## src/rtl/q7_arith_pkg.sv

```systemverilog
`default_nettype none
// ============================================================================
// Module   : q7_arith_pkg
// Purpose  : State encoding and default width shared by the arithmetic blocks.
// Revision : 1.0
// ============================================================================
package q7_arith_pkg;

    localparam int Q7_N = 4;

    typedef enum logic [1:0] {
        IDLE = 2'd0,
        CALC = 2'd1,
        DONE = 2'd2,
        ERR  = 2'd3
    } q7_state_t;

endpackage
`default_nettype wire

```

## src/rtl/q7_shiftsubdiv.sv

```systemverilog
`default_nettype none
// ============================================================================
// Module   : q7_shiftsubdiv
// Purpose  : Sequential restoring shift-subtract divider, 2N/N -> N quotient/remainder.
// Revision : 1.0
// ============================================================================
module q7_shiftsubdiv
    import q7_arith_pkg::*;
#(
    parameter int N = Q7_N
) (
    input  logic             clk,
    input  logic             reset,
    input  logic             start,
    input  logic [2*N-1:0]   a_in,
    input  logic [N-1:0]     b_in,
    output logic [N-1:0]     q_out,
    output logic [N-1:0]     r_out,
    output logic             busy,
    output logic             stop,
    output logic             err
);

    localparam int CW = (N > 1) ? $clog2(N) : 1;

    q7_state_t       r_state, w_state_nx;
    logic [N:0]      r_a,     w_a_nx;
    logic [N-1:0]    r_q,     w_q_nx;
    logic [N-1:0]    r_d,     w_d_nx;
    logic [CW-1:0]   r_cnt,   w_cnt_nx;
    logic [N-1:0]    r_qout,  w_qout_nx;
    logic [N-1:0]    r_rout,  w_rout_nx;

    logic [2*N:0]    w_aq_sh;
    logic [N:0]      w_a_sh;
    logic [N+1:0]    w_trial;
    logic            w_ge;
    logic [N:0]      w_a_it;
    logic [N-1:0]    w_q_it;
    logic            w_ovf;

    // One restoring step: shift {A,Q}, try A-D, keep the difference if it did not borrow.
    always_comb begin
        w_aq_sh = {r_a, r_q} << 1;
        w_a_sh  = w_aq_sh[2*N:N];
        w_trial = {1'b0, w_a_sh} - {2'b00, r_d};
        w_ge    = ~w_trial[N+1];
        w_a_it  = w_ge ? w_trial[N:0] : w_a_sh;
        w_q_it  = {w_aq_sh[N-1:1], w_ge};
        w_ovf   = (b_in == '0) || (a_in[2*N-1:N] >= b_in);
    end

    always_comb begin
        w_state_nx = r_state;
        w_a_nx     = r_a;
        w_q_nx     = r_q;
        w_d_nx     = r_d;
        w_cnt_nx   = r_cnt;
        w_qout_nx  = r_qout;
        w_rout_nx  = r_rout;
        case (r_state)
            IDLE, DONE, ERR: begin
                if (start) begin
                    if (w_ovf) begin
                        w_state_nx = ERR;
                        w_qout_nx  = '1;
                        w_rout_nx  = '0;
                    end else begin
                        w_state_nx = CALC;
                        w_a_nx     = {1'b0, a_in[2*N-1:N]};
                        w_q_nx     = a_in[N-1:0];
                        w_d_nx     = b_in;
                        w_cnt_nx   = '0;
                    end
                end
            end
            CALC: begin
                w_a_nx   = w_a_it;
                w_q_nx   = w_q_it;
                w_cnt_nx = r_cnt + 1'b1;
                if (r_cnt == CW'(N-1)) begin
                    w_state_nx = DONE;
                    w_qout_nx  = w_q_it;
                    w_rout_nx  = w_a_it[N-1:0];
                end
            end
            default: w_state_nx = IDLE;
        endcase
    end

    always_ff @(posedge clk or negedge reset) begin
        if (!reset) begin
            r_state <= IDLE;
            r_a     <= '0;
            r_q     <= '0;
            r_d     <= '0;
            r_cnt   <= '0;
            r_qout  <= '0;
            r_rout  <= '0;
        end else begin
            r_state <= w_state_nx;
            r_a     <= w_a_nx;
            r_q     <= w_q_nx;
            r_d     <= w_d_nx;
            r_cnt   <= w_cnt_nx;
            r_qout  <= w_qout_nx;
            r_rout  <= w_rout_nx;
        end
    end

    assign q_out = r_qout;
    assign r_out = r_rout;
    assign busy  = (r_state == CALC);
    assign stop  = (r_state == DONE) || (r_state == ERR);
    assign err   = (r_state == ERR);

endmodule
`default_nettype wire

```

## config.mk

```make
export PLATFORM = ihp-sg13g2
export DESIGN_NAME = q7_shiftsubdiv
export DESIGN_NICKNAME = d
export VERILOG_FILES = /design/src/rtl/q7_arith_pkg.sv /design/src/rtl/q7_shiftsubdiv.sv
export SDC_FILE = /design/constraint.sdc
export NUM_CORES = 1
export LEC_CHECK = 0
export BUFFER_PORTS_ARGS = -buffer_cell sg13g2_buf_2
export CORE_MARGIN = 20
export CORE_UTILIZATION = 35
export DETAILED_ROUTE_END_ITERATION = 7
export HOLD_SLACK_MARGIN = 0.08
export PLACE_DENSITY = 0.67
export SLEW_MARGIN = 0
export SYNTH_ARGS = -nofsm -noshare
export SYNTH_HDL_FRONTEND = slang
export SYNTH_SLANG_ARGS = --single-unit
```

## constraint.sdc

```tcl
create_clock -name clk -period 1.2 [get_ports clk]
set_input_delay 0.24 -clock clk [delete_from_list [all_inputs] [get_ports clk]]
set_output_delay 0.24 -clock clk [all_outputs]
set_load 0.1 [all_outputs]
```

## ihp-sg13g2_excerpts/config.mk

```make
# From ihp-sg13g2/config.mk (excerpt)
# The design's config.mk overrides what is set with ?=.
export DONT_USE_CELLS += \
sg13g2_lgcp_1 \
sg13g2_sighold \
sg13g2_slgcp_1 \
sg13g2_dfrbp_2
export CORE_MARGIN ?= 17.5
export PLACE_DENSITY ?= 0.65
export MIN_ROUTING_LAYER    ?= Metal2
export MAX_ROUTING_LAYER    ?= Metal5
```

## ihp-sg13g2_excerpts/tech.lef

```lef
# From ihp-sg13g2/lef/sg13g2_tech.lef (excerpt)
LAYER Metal1
  TYPE ROUTING ;
  DIRECTION HORIZONTAL ;
  PITCH 0.42 ;
  WIDTH 0.16 ;
END Metal1
LAYER Metal2
  TYPE ROUTING ;
  DIRECTION VERTICAL ;
  PITCH 0.48 ;
  WIDTH 0.20 ;
END Metal2
LAYER Metal3
  TYPE ROUTING ;
  DIRECTION HORIZONTAL ;
  PITCH 0.42 ;
  WIDTH 0.20 ;
END Metal3
LAYER Metal4
  TYPE ROUTING ;
  DIRECTION VERTICAL ;
  PITCH 0.48 ;
  WIDTH 0.20 ;
END Metal4
LAYER Metal5
  TYPE ROUTING ;
  DIRECTION HORIZONTAL ;
  PITCH 0.42 ;
  WIDTH 0.20 ;
END Metal5
# From ihp-sg13g2/lef/sg13g2_stdcell.lef (excerpt)
SITE CoreSite
  CLASS CORE ;
  SIZE 0.48 BY 3.78 ;
END CoreSite
```

## ihp-sg13g2_excerpts/setRC.tcl

```tcl
# From ihp-sg13g2/setRC.tcl (excerpt)
# kohm/um and pF/um, for estimates until the routed wires are extracted.
set_layer_rc -layer Metal2 -resistance 2.53519E-03 -capacitance 1.69121E-04
set_layer_rc -layer Metal3 -resistance 1.54329E-03 -capacitance 1.82832E-04
set_layer_rc -layer Metal4 -resistance 6.31424E-04 -capacitance 1.66454E-04
set_layer_rc -layer Metal5 -resistance 6.84051E-04 -capacitance 8.57431E-05
set_wire_rc -signal -resistance 2.07259E-03 -capacitance 1.73072E-04
set_wire_rc -clock -resistance 2.48603E-03 -capacitance 1.44812E-04
```

## ihp-sg13g2_excerpts/cells.lib

```liberty
/* Parts of the Liberty data used for synthesis and timing (excerpt, values as in the source). It
   holds, for a selection of cell families, the type with the most instances after synthesis of run
   1. It also covers part of the worst setup path after synthesis of run 1. Delay tables are given
   for some arcs of that path, cut to the rows and columns near its slews and loads. Where several
   tables fit an arc's edges, the slowest sets its delay; tables that set no delay on this path are
   left out. Further tables are examples, with their first few index points only. Everything else is
   left out. */
/* ihp-sg13g2/lib/sg13g2_stdcell_typ_1p20V_25C.lib */
library (sg13g2_stdcell_typ_1p20V_25C) {
  delay_model : table_lookup;
  capacitive_load_unit (1,pf);
  leakage_power_unit : "1pW";
  time_unit : "1ns";
  voltage_unit : "1V";
  nom_temperature : 25;
  nom_voltage : 1.2;
  operating_conditions (sg13g2_stdcell_typ_1p20V_25C) {
    process : 1;
    temperature : 25;
    voltage : 1.2;
  }
  lu_table_template (TIMING_DELAY_7x7ds1) {
    variable_1 : input_net_transition;
    variable_2 : total_output_net_capacitance;
  }
  power_lut_template (passive_POWER_7x1ds1) {
    variable_1 : input_transition_time;
  }
  cell (sg13g2_a21o_1) {
    area : 12.7008;
    pin (X) {
      direction : "output";
      function : "((A1*A2)+B1)";
      timing () {
        related_pin : "A2";
        timing_sense : positive_unate;
        timing_type : combinational;
        when : "!B1";
        cell_rise (TIMING_DELAY_7x7ds1) {
          index_1 ("0.0966, 0.174");
          index_2 ("0.001, 0.0234");
          values ( \
            "0.117911, 0.188922", \
            "0.142171, 0.214277" \
          );
        }
      }
    }
    pin (A1) {
      direction : "input";
      capacitance : 0.00271758;
      rise_capacitance : 0.00270998;
      fall_capacitance : 0.00272519;
    }
    pin (A2) {
      direction : "input";
      capacitance : 0.00280734;
      rise_capacitance : 0.00285139;
      fall_capacitance : 0.00276328;
    }
    pin (B1) {
      direction : "input";
      capacitance : 0.00263163;
      rise_capacitance : 0.00269596;
      fall_capacitance : 0.00256731;
    }
  }
  cell (sg13g2_buf_1) {
    area : 7.2576;
    pin (X) {
      direction : "output";
      function : "A";
      timing () {
        related_pin : "A";
        timing_sense : positive_unate;
        timing_type : combinational;
        cell_rise (TIMING_DELAY_7x7ds1) {
          index_1 ("0.0186, 0.0966");
          index_2 ("0.108, 0.18");
          values ( \
            "0.350969, 0.551218", \
            "0.385024, 0.585176" \
          );
        }
      }
    }
    pin (A) {
      direction : "input";
      capacitance : 0.00226339;
      rise_capacitance : 0.00229273;
      fall_capacitance : 0.00223405;
    }
  }
  cell (sg13g2_dfrbpq_1) {
    area : 48.9888;
    cell_leakage_power : 510.516;
    pin (Q) {
      direction : "output";
      function : "IQ";
      timing () {
        related_pin : "CLK";
        timing_sense : non_unate;
        timing_type : rising_edge;
        cell_fall (TIMING_DELAY_7x7ds1) {
          index_1 ("0.0186, 0.0966");
          index_2 ("0.0648, 0.108");
          values ( \
            "0.300859, 0.396453", \
            "0.338701, 0.434144" \
          );
        }
      }
    }
    pin (CLK) {
      direction : "input";
      capacitance : 0.00276968;
      rise_capacitance : 0.00296935;
      fall_capacitance : 0.00253673;
      internal_power () {
        rise_power (passive_POWER_7x1ds1) {
          index_1 ("0.0186, 0.0966, 0.174");
          values ( \
            "0.0110468, 0.0106605, 0.0106869" \
          );
        }
      }
    }
    pin (D) {
      direction : "input";
      capacitance : 0.00141962;
      rise_capacitance : 0.00140953;
      fall_capacitance : 0.00142972;
    }
    pin (RESET_B) {
      direction : "input";
      capacitance : 0.00508666;
      rise_capacitance : 0.00509659;
      fall_capacitance : 0.00507838;
    }
    ff (IQ,IQN) {
      clear : "RESET_B'";
      clocked_on : "CLK";
      next_state : "D";
    }
  }
  cell (sg13g2_inv_1) {
    area : 5.4432;
    pin (Y) {
      direction : "output";
      function : "!(A)";
      timing () {
        related_pin : "A";
        timing_sense : negative_unate;
        timing_type : combinational;
        cell_rise (TIMING_DELAY_7x7ds1) {
          index_1 ("0.0186, 0.0966");
          index_2 ("0.001, 0.0234, 0.039");
          values ( \
            "0.0205647, 0.0848969, 0.128137", \
            "0.0398334, 0.127379, 0.172342" \
          );
        }
      }
    }
    pin (A) {
      direction : "input";
      capacitance : 0.00286745;
      rise_capacitance : 0.0029192;
      fall_capacitance : 0.00281571;
    }
  }
  cell (sg13g2_mux2_1) {
    area : 18.144;
    cell_leakage_power : 246.339;
    pin (X) {
      direction : "output";
      function : "(!S*A0)+(S*A1)";
    }
    pin (A0) {
      direction : "input";
      capacitance : 0.00278055;
      rise_capacitance : 0.00282301;
      fall_capacitance : 0.00273808;
    }
    pin (A1) {
      direction : "input";
      capacitance : 0.00288461;
      rise_capacitance : 0.0029269;
      fall_capacitance : 0.00284232;
    }
    pin (S) {
      direction : "input";
      capacitance : 0.00505031;
      rise_capacitance : 0.00509659;
      fall_capacitance : 0.00500403;
    }
  }
  cell (sg13g2_nand2b_1) {
    area : 9.072;
    pin (Y) {
      direction : "output";
      function : "!(!A_N*B)";
      timing () {
        related_pin : "A_N";
        timing_sense : positive_unate;
        timing_type : combinational;
        cell_fall (TIMING_DELAY_7x7ds1) {
          index_1 ("0.3294, 0.6408");
          index_2 ("0.001, 0.0234, 0.039");
          values ( \
            "0.142651, 0.240671, 0.305152", \
            "0.179495, 0.280579, 0.34457" \
          );
        }
      }
    }
    pin (A_N) {
      direction : "input";
      capacitance : 0.00224218;
      rise_capacitance : 0.0022721;
      fall_capacitance : 0.00221226;
    }
    pin (B) {
      direction : "input";
      capacitance : 0.00302537;
      rise_capacitance : 0.00314371;
      fall_capacitance : 0.00290704;
    }
  }
  cell (sg13g2_o21ai_1) {
    area : 9.072;
    cell_leakage_power : 126.64;
    pin (Y) {
      direction : "output";
      function : "!((A1+A2)*B1)";
      timing () {
        related_pin : "B1";
        timing_sense : negative_unate;
        timing_type : combinational;
        when : "(!A1 * A2)";
        cell_rise (TIMING_DELAY_7x7ds1) {
          index_1 ("0.0966, 0.174");
          index_2 ("0.001, 0.0234");
          values ( \
            "0.049992, 0.147256", \
            "0.0625123, 0.18345" \
          );
        }
      }
    }
    pin (A1) {
      direction : "input";
      capacitance : 0.00337155;
      rise_capacitance : 0.00346418;
      fall_capacitance : 0.00327892;
    }
    pin (A2) {
      direction : "input";
      capacitance : 0.0033406;
      rise_capacitance : 0.00352754;
      fall_capacitance : 0.00315366;
    }
    pin (B1) {
      direction : "input";
      capacitance : 0.00320963;
      rise_capacitance : 0.00329962;
      fall_capacitance : 0.00311964;
    }
  }
}
```

# After elaboration in Yosys (flattened, before gate mapping)
# Index checks and enable logic that the tools add are counted.
# Widths: inputs -> output; s select.
# op_classes
n_addsub,2
n_lt_le_gt_ge,1
n_eq_ne,8
muxes,22
bitwise,2
reduce_logical,9
# op_table
cell,n
$mux 4,11
$pmux 4 s2,4
$mux 2,5
$pmux 2 s2,2
$eq 2x2->1 const B,3
$ne 2x2->1 const B,3
$reduce_and 3->1,2
$sub 5x4->6,1
$ge 4x4->1,1
$logic_not 4->1,1
$reduce_and 2->1,2
$reduce_or 3->1,1
$add 2x1->2 const B,1
$eq 2x1->1 const B,1
$logic_not 2->1,1
$logic_or 1x1->1,2
$ne 2x1->1 const B,1
$not 1->1,2
# totals
ff_bits,24
wordCells,51

# Logic depth before layout (Yosys ltp)
# Gate-level depths: netlist of run 1.
# depth
ltp_word,5
ltp_mapped,8
ltp_nobuf,6

# Worst setup path before layout of run 1
# OpenSTA, ideal clock, no wires.
# synth_timing
path_type,register to register
from,register r_state[1]
to,register r_cnt[1]
setup_ps,117
t_arrival_ps,1426
slack_ps,-343
stages_incl_launch_ff,8
n_path_buf,2
synth_period_minus_slack_ps,1543
cell_sequence,dfrbpq_1 nand2b_1 buf_4 inv_1 buf_1 nand2_1 o21ai_1 a21o_1
# synth_lines
element,line_no,source
from (decl),q7_shiftsubdiv.sv:26,"q7_state_t r_state, w_state_nx;"
from (signal assigned),q7_shiftsubdiv.sv:101,r_state <= w_state_nx;
$eq 2x1->1,n/a,
via busy,q7_shiftsubdiv.sv:19,"output logic busy,"
$pmux 2 s2,q7_shiftsubdiv.sv:61,case (r_state)
to (signal assigned),q7_shiftsubdiv.sv:105,r_cnt <= w_cnt_nx;
to (decl),q7_shiftsubdiv.sv:30,"logic [CW-1:0] r_cnt, w_cnt_nx;"
# The timed path passes the listed nets, and every way through them passes these cells.
# A chain may end at the register's enable or synchronous reset.

# Worst setup path in the final report of run 1
# layout_timing
from,input port b_in[0]
to,register r_a[2]
# layout_via
elab_chain_len,4
# layout_rtl
element,line_no,source
from (decl),q7_shiftsubdiv.sv:16,"input logic [N-1:0] b_in,"
$ge 4x4->1 or $logic_not 4->1 (tied branches),q7_shiftsubdiv.sv:50,w_ovf = (b_in == '0) || (a_in[2*N-1:N] >= b_in);
$logic_or 1x1->1 (*),q7_shiftsubdiv.sv:50,
$ne 2x2->1 (no line) (*),n/a,
$reduce_and 2->1 (no line) (*),n/a,
to (signal assigned),q7_shiftsubdiv.sv:102,r_a <= w_a_nx;
to (decl),q7_shiftsubdiv.sv:27,"logic [N:0] r_a, w_a_nx;"
# Every way passes the cells marked *; elsewhere a longest branch is shown, timed or not.

# Cells and area after synthesis of run 1, for the excerpt's cell types
# synth_cells_by_type
cell_type,n,area_um2
dfrbpq_1,24,1175.7
o21ai_1,19,172.4
mux2_1,15,272.2
nand2b_1,14,127.0
inv_1,12,65.3
a21o_1,3,38.1
buf_1,2,14.5
other types (23),80,854.5
all cells,169,2719.7

# Cell delays on the worst setup path before layout of run 1
# OpenSTA, ideal clock, no wires.
# synth_path_start
path_type,register to register
launch_clk_at_ns,0.0000
# synth_arcs
cell_type,arc,edges,in_slew_ns,fanout,load_cap_pF,arc_delay_ns,t_out_ns
dfrbpq_1,CLK -> Q,rise -> fall,0.0000,4,0.1074,0.3862,0.3862
nand2b_1,A_N -> Y,fall -> fall,0.3295,1,0.0036,0.1538,0.5400
buf_4,A -> X,fall -> fall,0.0454,8,0.0235,0.0910,0.6310
inv_1,A -> Y,fall -> rise,0.0336,3,0.0080,0.0457,0.6766
buf_1,A -> X,rise -> rise,0.0428,10,0.1272,0.4150,1.0916
nand2_1,B -> Y,rise -> fall,0.5227,2,0.0062,0.1518,1.2435
o21ai_1,B1 -> Y,fall -> rise,0.1082,1,0.0028,0.0602,1.3036
a21o_1,A2 -> X,rise -> rise,0.1073,1,0.0014,0.1226,1.4262
# synth_path_end
t_arrival_ns,1.4262
required_ns,1.0832
slack_ns,-0.3430

==> results by group, run 1 <==
Run status
  – Status: finished, final reports clean

Clock network
  – CTS Buf Count: 5
  – CTS Buffer Depth: 2
  – Reg clk slew, reported paths: 0.05 ns
  – H-tree depth: 2
  – Clock sink count: 24
  – CTS root buffer: buf_4
  – Post-CTS Repair Setup Buffers: 0
  – Clk Latency, worst-skew pair: 0.19 ns
  – CTS tree: done

Setup path
  – Slowest stage cell on the critical path: a221oi_1
  – CP Capture Type: flop
  – CP Data Arrival Time: 1.16 ns
  – Critical Path Most Common Cell: a221oi_1
  – CP Cell Sequence: buf_2 > nor2b_2 > a221oi_1 > a221oi_1 > buf_8 > mux2_2 > a221oi_1
  – Crit path max fanout: 8
  – Setup crit start: b_in[0]
  – Worst r2r path cells: 5
  – Worst r2r dst: r_a[1]
  – Largest stage delay, worst path: 0.21 ns
  – CP Launch Type: input pin
  – Critical path class: input pin to flop
  – Critical Path RT: 1.25 ns
  – Worst R2R Start: r_state[0]
  – R2r setup slk: 0.10 ns

Detailed routing
  – Vias per Instance: 6.09
  – Total Wirelength: 5140 microns
  – Pre-Repair DR Iteration Count: 4
  – Routed via count: 1346
  – Final antenna-violating net count: 0
  – Post-route DRC: 0
  – WL/cell: 23.3 microns
  – DR iter-0 viols: 70

Power and ir drop
  – PwrDens: 1330 mW/mm^2
  – Net switching power: 0.00170 W
  – Logic pwr share: 0.503
  – Total power: 0.00428 W
  – Clk pwr share: 0.085
  – Sw Share: 0.397
  – Leakage: 271 nW
  – Peak supply drop: 7630 uV
  – Sequential Power Share: 0.412
  – Cell Int Power: 0.00258 W

Global routing
  – Pin count of the biggest net entering global routing: 9
  – Tot GR Track Use: 0.0433
  – Global-route wire length before repair: 7950 microns
  – Metal3 Resource Use GR: 0.0775
  – Grt total ovfl: 0
  – Number of global-route vias before repair: 1341
  – GRT busiest layer: Metal2
  – Metal2 GRT Util: 0.0981
  – Initial antenna violation count: 0
  – GR Util Metal4: 0

Logic synthesis
  – Synth unique cells: 30
  – Simple-Gate Fraction of Synth Area: 0.247
  – Post-synthesis sequential area ratio: 0.432
  – Xor and xnor area share after synthesis: 0.0107
  – Proportion of synthesized area in mux cells: 0.122
  – Largest family of logic cells by synthesized area: simple AND/OR/NAND/NOR gates
  – Post-Syn Instances: 169
  – Net Count, Synth: 184
  – FF+latch count, synth: 24
  – Avg Inst Size Synth: 16.1 sq um
  – YS warnings: 1
  – Mapped Area: 0.00272 sq mm
  – Compound-Gate Fraction of Synth Area: 0.130
  – Most used flip-flop cell after synthesis: dfrbpq_1

Timing
  – Least-Margin Pin Slew: 0.222 ns
  – Final hold vios: 0
  – Max-fanout violation count: 0
  – Final setup viols: 0
  – Slew Limit Fails: 0
  – Max frequency: 0.895 GHz
  – Setup Skew: 0.0106 ns
  – Unrepaired setup endpoints after global routing: no
  – Post-layout min period: 1.12 ns
  – WHS: 0.255 ns
  – Slew HR: 0.912
  – Tcrit/Tclk final: 0.931

Min path
  – Hold path depth: 3
  – Hold_sp: start
  – Worst hold path type: input pin to flop
  – Hold path endpoint: r_state[0]

Floorplanning
  – Row cnt: 22
  – Chip height: 128 microns
  – # Taps: 0
  – Num ports: 26
  – Initial Util: 0.372
  – Core area: 0.00730 sq mm
  – Chip width: 128 microns
  – Total die area: 0.0164 sq mm

Place
  – Buffers added on ports: 25
  – HPWL Detailed: 4220 microns
  – Placement Cell Area: 0.00310 sq mm
  – Placed cell count: 213
  – Final RePlAce weighted congestion: 0.496

Run
  – Maximum capacitance violations: 0

Final layout
  – ANT cells: 0
  – Design area: 0.00322 sq mm
  – Final core occ: 0.440
  – Area grow syn2layout: 18.3%
  – Final Non-Filler Cells: 221
  – Share of post-route cells with drive strength above 1: 0.208
  – Nets: 235
[worst max-delay path, delay by kind of cell]
kind | cells | cell delay [ns]
AO/OA/AOI/OAI | 3 | 0.45
AND/OR/NAND/NOR | 1 | 0.10
multiplexers | 1 | 0.18
buffers and inverters | 2 | 0.20
[power by group through the flow]
stage               registers [W]  logic [W]  clock network, W
floorplan                 0.00207    0.00133                 0
global placement          0.00178    0.00207                 0
detailed placement        0.00178    0.00208                 0
CTS                       0.00176    0.00213          0.000369
global route              0.00179    0.00231          0.000389
finish                    0.00176    0.00215          0.000364
[cell families (layout without fill, tap and decap cells)]
kind of cell,after synthesis,in the layout
multiplexers,18,18
AO/OA/AOI/OAI,34,34
buffers and inverters,20,72
flip-flops,24,24
AND/OR/NAND/NOR,71,71
XOR/XNOR,2,2
[flip-flops by register name, indices dropped and copies added (netlist names)]
name,flops
q_out,4
r_a,4
r_cnt,2
r_d,4
r_out,4
r_q,4
r_state,2
[final cells by class]
cell class	instances	area, sq um
Multi-Input combinational cell	125	1400
Sequential cell	24	1180
Inverter	13	76.2
Clock buffer	8	94.3
Timing Repair Buffer	51	470
Fill cell	461	4090
[worst max-delay path by stage]
| stage | slack [ns] | end | depth (start not counted) |
|---|---|---|---|
| global placement | -0.13 | r_a[2] | 7 |
| finish | 0.08 | r_a[2] | 7 |
| detailed placement | -0.12 | r_a[2] | 7 |
| CTS | 0.02 | busy | 4 |
| global route | 0.02 | r_out[3] | 8 |
| floorplan | -0.02 | r_q[3] | 6 |
[per-layer routing]
layer | vias to the layer above | routed length, microns
Metal1 | 717 | -
Metal2 | 607 | 2520
Metal3 | 22 | 2540
Metal4 | 0 | 81
Metal5 | - | 0
[timing repair]
| action | 4_1_cts | 5_1_grt |
|---|---|---|
| gates resized for setup | 2 | 3 |
| hold buffers | 0 | 0 |
| setup endpoints to repair | 1 | 3 |
| pin swaps | 0 | 0 |
[synthesized netlist by cell type (all sizes together) (4+ instances only)]
master | instances | share of area
dfrbpq | 24 | 0.43
o21ai | 19 | 0.063
mux2 | 18 | 0.12
nand2b | 14 | 0.047
inv | 13 | 0.028
nor2 | 10 | 0.027
buf | 7 | 0.030
nand2 | 7 | 0.019
nand3 | 7 | 0.023
nor2b | 7 | 0.025
a221oi | 6 | 0.032
a21oi | 5 | 0.017
and2 | 5 | 0.017
and3 | 4 | 0.019
nor3 | 4 | 0.013
[through the flow]
| stage | setup TNS, ns | setup slack, ns |
|---|---|---|
| floorplan | -0.0442 | -0.0208 |
| global placement | -0.777 | -0.126 |
| detailed placement | -0.913 | -0.124 |
| CTS | 0 | 0.0240 |
| global route | 0 | 0.0221 |
| finish | 0 | 0.0824 |
[cell usage in the layout, fill, tap and decap left out, types with 4 or more instances in the layout]
cell	n
buf_1	23
a221oi_1	6
nand2_1	6
o21ai_1	19
and2_1	5
nor2b_1	5
a21oi_1	4
nor3_1	4
mux2_1	15
nor2_1	10
nand2b_1	14
and3_1	4
buf_2	28
buf_4	5
dfrbpq_1	23
nand3_1	7
inv_1	12
No activity file was read; power rests on OpenSTA's default activity.
==> run 2, diff against run 1 <==
--- a/config.mk
+++ b/config.mk
@@ -5,7 +5,7 @@
 export SDC_FILE = /design/constraint.sdc
 export NUM_CORES = 1
 export LEC_CHECK = 0
-export BUFFER_PORTS_ARGS = -buffer_cell sg13g2_buf_2
+export BUFFER_PORTS_ARGS = -buffer_cell sg13g2_buf_4
 export CORE_MARGIN = 20
 export CORE_UTILIZATION = 35
 export DETAILED_ROUTE_END_ITERATION = 7
==> run 2 against run 1 <==
  * Clock-buffer cell count unchanged
  * Largest cell class unchanged
  * Sequential cell count stayed put
  * Power increased by 0.71%
  * Largest power group unchanged
  * Cell count down 2.3%
  * Critical path depth decreased by 2
  * Sequential power barely moved
  * Die area unchanged
  * Clock power fell by 2%
  * First-iteration DRC count increased by 1.4%
  * Hold slack worse by 0.012 ns
  * Setup slack gained 0.0021 ns
==> results by group, run 2 (synthesis results as in run 1) <==
Run status
  – Status: finished, final reports clean

Timing
  – Setup Skew: 0.00396 ns
  – Unrepaired setup endpoints after global routing: no
  – WHS: 0.244 ns
  – Post-layout min period: 1.12 ns
  – Final hold vios: 0
  – Tcrit/Tclk final: 0.930
  – Final setup viols: 0
  – Slew HR: 0.914
  – Slew Limit Fails: 0
  – Least-Margin Pin Slew: 0.217 ns
  – Max-fanout violation count: 0
  – Worst setup margin: 0.0845 ns
  – Max frequency: 0.896 GHz

Setup path
  – Slowest stage cell on the critical path: dfrbpq_1
  – CP Launch Type: flop
  – Crit path max fanout: 6
  – Critical path class: flop to flop
  – CP Capture Type: flop
  – CP Data Arrival Time: 1.20 ns
  – Largest stage delay, worst path: 0.24 ns
  – Critical Path RT: 1.28 ns
  – CP Cell Sequence: nand2b_1 > a21oi_1 > or3_1 > nand3_1 > mux2_1

Clock network
  – H-tree depth: 2
  – Clock sink count: 24
  – CTS Buf Count: 5
  – Reg clk slew, reported paths: 0.05 ns
  – Post-CTS Hold Fix Bufs: 0
  – Post-cts repair resize count: 1
  – Clk Latency, worst-skew pair: 0.19 ns
  – CTS tree: done
  – CTS root buffer: buf_4
  – CTS Buffer Depth: 2
  – Post-CTS Repair Setup Buffers: 0

Detailed routing
  – Routed length on Metal3: 2580 microns
  – WL/cell: 23.7 microns
  – Final antenna-violating net count: 0
  – Total Wirelength: 5110 microns
  – Routed via count: 1333
  – Metal4 wirelength from detailed routing: 83 microns
  – Pre-Repair DR Iteration Count: 4
  – Wire length on Metal2: 2450 microns
  – Vias per Instance: 6.17
  – DR iter-0 viols: 71
  – Post-route DRC: 0

Power and ir drop
  – Sw Share: 0.388
  – Total power: 0.00431 W
  – Sequential Power Share: 0.409
  – Clk pwr share: 0.083
  – Net switching power: 0.00167 W
  – Logic pwr share: 0.509
  – PwrDens: 1320 mW/mm^2
  – Peak supply drop: 15200 uV
  – Cell Int Power: 0.00264 W
  – Leakage: 269 nW

Place
  – Final RePlAce weighted congestion: 0.494
  – Placement Cell Area: 0.00317 sq mm
  – Dpl ws: -0.0587 ns
  – HPWL Detailed: 4260 microns
  – Buffers added on ports: 25

Final layout
  – Design area: 0.00327 sq mm
  – Most frequent cells in the layout: buf_4, dfrbpq_1, o21ai_1, buf_1, mux2_1
  – Share of post-route cells with drive strength above 1: 0.204
  – Fillers: 457
  – ANT cells: 0
  – Nets: 230
  – Most common cell after layout, fill and taps aside: buf_4
  – Final core occ: 0.448
  – Area grow syn2layout: 20.4%

Floorplanning
  – Chip height: 128 microns
  – Num ports: 26
  – Row cnt: 22
  – # Taps: 0
  – Initial Util: 0.372
  – Total die area: 0.0164 sq mm
  – Core area: 0.00730 sq mm
  – Chip width: 128 microns

Global routing
  – Pin count of the biggest net entering global routing: 9
  – Number of global-route vias before repair: 1393
  – Initial antenna violation count: 0
  – Tot GR Track Use: 0.0440
  – Global-route wire length before repair: 8080 microns
  – Grt total ovfl: 0

Run
  – Maximum capacitance violations: 0

Min path
  – Worst hold path type: input pin to async pin
[run 2: critical path, delay by kind of cell (launching register included)]
| kind | cells | cell delay [ns] |
|---|---|---|
| DFF | 1 | 0.24 |
| muxes | 1 | 0.16 |
| and+or+nand+nor | 3 | 0.43 |
| AOI/OAI and AO/OA | 1 | 0.18 |
[run 2: per-layer routing]
metal   vias to the layer above  GRT usage  share of wire
Metal1                      711          -              -
Metal2                      603     0.0975           0.48
Metal3                       19     0.0784           0.50
Metal4                        0    0.00233          0.016
Metal5                        -          0              0
[run 2: final cells by class]
class	instances	area, sq um	area share
Timing Repair Buffer	46	533	0.163
Sequential cell	24	1180	0.360
Inverter	13	76.2	0.0233
Clock buffer	8	94.3	0.0288
Multi-Input combinational cell	125	1390	0.425
[run 2: final timing paths]
check / to / depth (start not counted) / start / slack [ns]
worst max-delay path: q_out[0] / 5 / r_q[3] / 0.08
worst min-delay path: q_out[2] / 1 / reset / 0.24
worst max register to register: q_out[0] / 5 / r_q[3] / 0.08
worst min register to register: q_out[2] / 1 / q_out[2] / 0.32
max in group asynchronous: r_a[3] / 2 / reset / 0.67
min in group clk: r_d[1] / 2 / b_in[1] / 0.24
[run 2: power by group through the flow]
stage / clock [W] / combinational (W) / sequential (W)
2_1_floorplan: 0 / 0.00133 / 0.00207
3_3_place_gp: 0 / 0.00215 / 0.00178
3_5_place_dp: 0 / 0.00215 / 0.00178
4_1_cts: 0.000359 / 0.00219 / 0.00177
5_1_grt: 0.000384 / 0.00237 / 0.00180
6_report: 0.000356 / 0.00219 / 0.00176
[run 2: through the flow]
stage	TNS (ns)	std cells
finish	0	216
global route	0	216
CTS	0	216
detailed placement	-0.320	208
global placement	-0.327	208
floorplan	-0.0442	169
==> run 3, diff against run 2 <==
--- a/config.mk
+++ b/config.mk
@@ -8,6 +8,7 @@
 export BUFFER_PORTS_ARGS = -buffer_cell sg13g2_buf_4
 export CORE_MARGIN = 20
 export CORE_UTILIZATION = 35
+export CTS_CLUSTER_DIAMETER = 80
 export DETAILED_ROUTE_END_ITERATION = 7
 export HOLD_SLACK_MARGIN = 0.08
 export PLACE_DENSITY = 0.67
==> constraint.sdc (replaced) <==
create_clock -name clk -period 0.9 [get_ports clk]
set_input_delay 0.18 -clock clk [delete_from_list [all_inputs] [get_ports clk]]
set_output_delay 0.18 -clock clk [all_outputs]
set_load 0.1 [all_outputs]
==> run 3 against run 2 <==
  * The flow now finishes with violations (setup timing)
  * Clock power is 32% higher
  * Sequential share of layout area shrank 5.8 points
  * Via count is 10% higher
  * Power is 59% higher
  * Die area stayed put
  * Sequential cell count did not move
  * Register-to-register slack worse by 0.17 ns
  * Critical path depth is 2 higher
  * Combinational power is 84% higher
==> results by group, run 3 (synthesis results as in run 1) <==
Global routing
  – Global-route wire length before repair: 9380 microns
  – Grt total ovfl: 0
  – Initial antenna violation count: 0
  – Number of global-route vias before repair: 1587
  – Pin count of the biggest net entering global routing: 9
  – Tot GR Track Use: 0.0506

Power and ir drop
  – PwrDens: 1730 mW/mm^2
  – Peak supply drop: 12300 uV
  – Leakage: 238 nW

Timing
  – Slew HR: 0.925
  – WHS: 0.182 ns
  – Final hold vios: 0
  – Least-Margin Pin Slew: 0.188 ns
  – Slew Limit Fails: 0
  – Max-fanout violation count: 0
  – Unrepaired setup endpoints after global routing: yes
  – Worst setup margin: -0.158 ns
  – Final setup viols: 24
  – Setup Skew: 0.00684 ns
  – Tcrit/Tclk final: 1.18
  – Max frequency: 0.945 GHz
  – Post-layout min period: 1.06 ns

Setup path
  – CP Launch Type: input pin
  – Worst R2R Start: r_d[3]
  – Worst path bufs/invs: 2
  – R2r setup slk: -0.09 ns
  – Critical Path Most Common Cell: a221oi_1
  – Setup crit start: b_in[0]
  – CP Data Arrival Time: 1.11 ns
  – Cell family with most CP delay: compound AO/OA/AOI/OAI gates
  – CP Capture Type: flop
  – Worst r2r dst: r_out[1]
  – CP Cell Sequence: buf_16 > nor2b_2 > a221oi_1 > a221oi_1 > buf_2 > mux2_2 > a221oi_1
  – WP depth: 7
  – Slowest stage cell on the critical path: a221oi_1
  – Crit path max fanout: 2
  – Worst r2r path cells: 5
  – Largest stage delay, worst path: 0.21 ns
  – Critical path class: input pin to flop
  – Critical Path RT: 0.95 ns
  – Critical Path Sink: r_a[2]

Final layout
  – Sequential Area: 0.00119 sq mm
  – Final Non-Filler Cells: 264
  – Area grow syn2layout: 45.3%
  – Nets: 278
  – ANT cells: 0
  – Most common cell after layout, fill and taps aside: buf_1
  – Area taken by multi-input logic gates: 0.00148 sq mm
  – Fillers: 421
  – Share of post-route cells with drive strength above 1: 0.322
  – Most frequent cells in the layout: buf_1, buf_4, o21ai_1

Floorplanning
  – Chip width: 128 microns
  – Row cnt: 22
  – Initial Util: 0.372
  – Total die area: 0.0164 sq mm
  – Core area: 0.00730 sq mm
  – Num ports: 26
  – # Taps: 0
  – Chip height: 128 microns

Detailed routing
  – Total Wirelength: 5750 microns
  – Routed via count: 1469
  – Vias per Instance: 5.56
  – WL/cell: 21.8 microns
  – Final antenna-violating net count: 0
  – Wire length on Metal2: 3090 microns
  – Post-route DRC: 0
  – Metal4 wirelength from detailed routing: 59 microns
  – Pre-Repair DR Iteration Count: 4
  – Routed length on Metal3: 2600 microns
  – DR iter-0 viols: 81

Min path
  – Worst hold path type: input pin to async pin

Run status
  – Violated checks: setup timing
  – Status: finished, violations left

Clock network
  – CTS tree: done
  – Clk Latency, worst-skew pair: 0.19 ns
  – Post-CTS Hold Fix Bufs: 0
  – H-tree depth: 2
  – CTS Buffer Depth: 2
  – Reg clk slew, reported paths: 0.05 ns
  – Clock sink count: 24
  – CTS Buf Count: 5
  – CTS root buffer: buf_4

Place
  – Dpl ws: -0.385 ns
  – Buffers added on ports: 25
  – HPWL Detailed: 4530 microns
  – Placed cell count: 244
  – Final RePlAce weighted congestion: 0.492

Run
  – Maximum capacitance violations: 0
[run 3: layout make-up]
type | instances | share of cell area
sequential | 24 | 0.301
inverter | 13 | 0.0211
multi-input combinational | 125 | 0.376
timing repair buffer | 94 | 0.278
clock buffer | 8 | 0.0239
[run 3: how the worst min path moves through the flow]
stage	from	endpoint	slack (ns)
CTS	reset	q_out[2]	0.18
global placement	q_out[2]	q_out[2]	0.31
global route	reset	q_out[2]	0.17
floorplan	reset	q_out[0]	0.28
finish	reset	q_out[3]	0.18
detailed placement	q_out[3]	q_out[3]	0.31
[run 3: report_power, final]
part | switching [W] | internal (W) | total, W
clock network | 0.000226 | 0.000242 | 0.000469
logic | 0.00206 | 0.00196 | 0.00402
registers | 0.000244 | 0.00210 | 0.00235
total | 0.00253 | 0.00431 | 0.00684
[run 3: per-layer routing]
metal,vias to the layer above,track usage,part of all wire
Metal4,0,0,0.010
Metal5,-,0,0
Metal1,804,-,-
Metal3,22,0.0834,0.45
Metal2,643,0.124,0.54
[run 3: worst register-to-register path, delay by kind of cell, from the launching register on]
| kind | cells | stage delay (ns) |
|---|---|---|
| AOI/OAI and AO/OA | 3 | 0.43 |
| DFF | 1 | 0.21 |
| and+or+nand+nor | 2 | 0.23 |
[run 3: what timing repair did]
| item | CTS | global route |
|---|---|---|
| endpoints found under the hold margin | 0 | 0 |
| resized for setup | 38 | 15 |
| pin swaps | 15 | 18 |
| setup buffers | 9 | 4 |
| endpoints found under the setup margin | 24 | 25 |
[run 3: per-stage QoR]
stage                     area, sq um  setup TNS, ns  total power [W]  utilization
final                            3950          -1.96          0.00684        0.541
after global routing             3950          -2.95          0.00724        0.541
after CTS                        3820          -1.71          0.00652        0.522
after detailed placement         3440          -6.30          0.00557        0.471
after global placement           3440          -5.96          0.00553        0.471
after floorplan                  2750          -4.46          0.00460            -
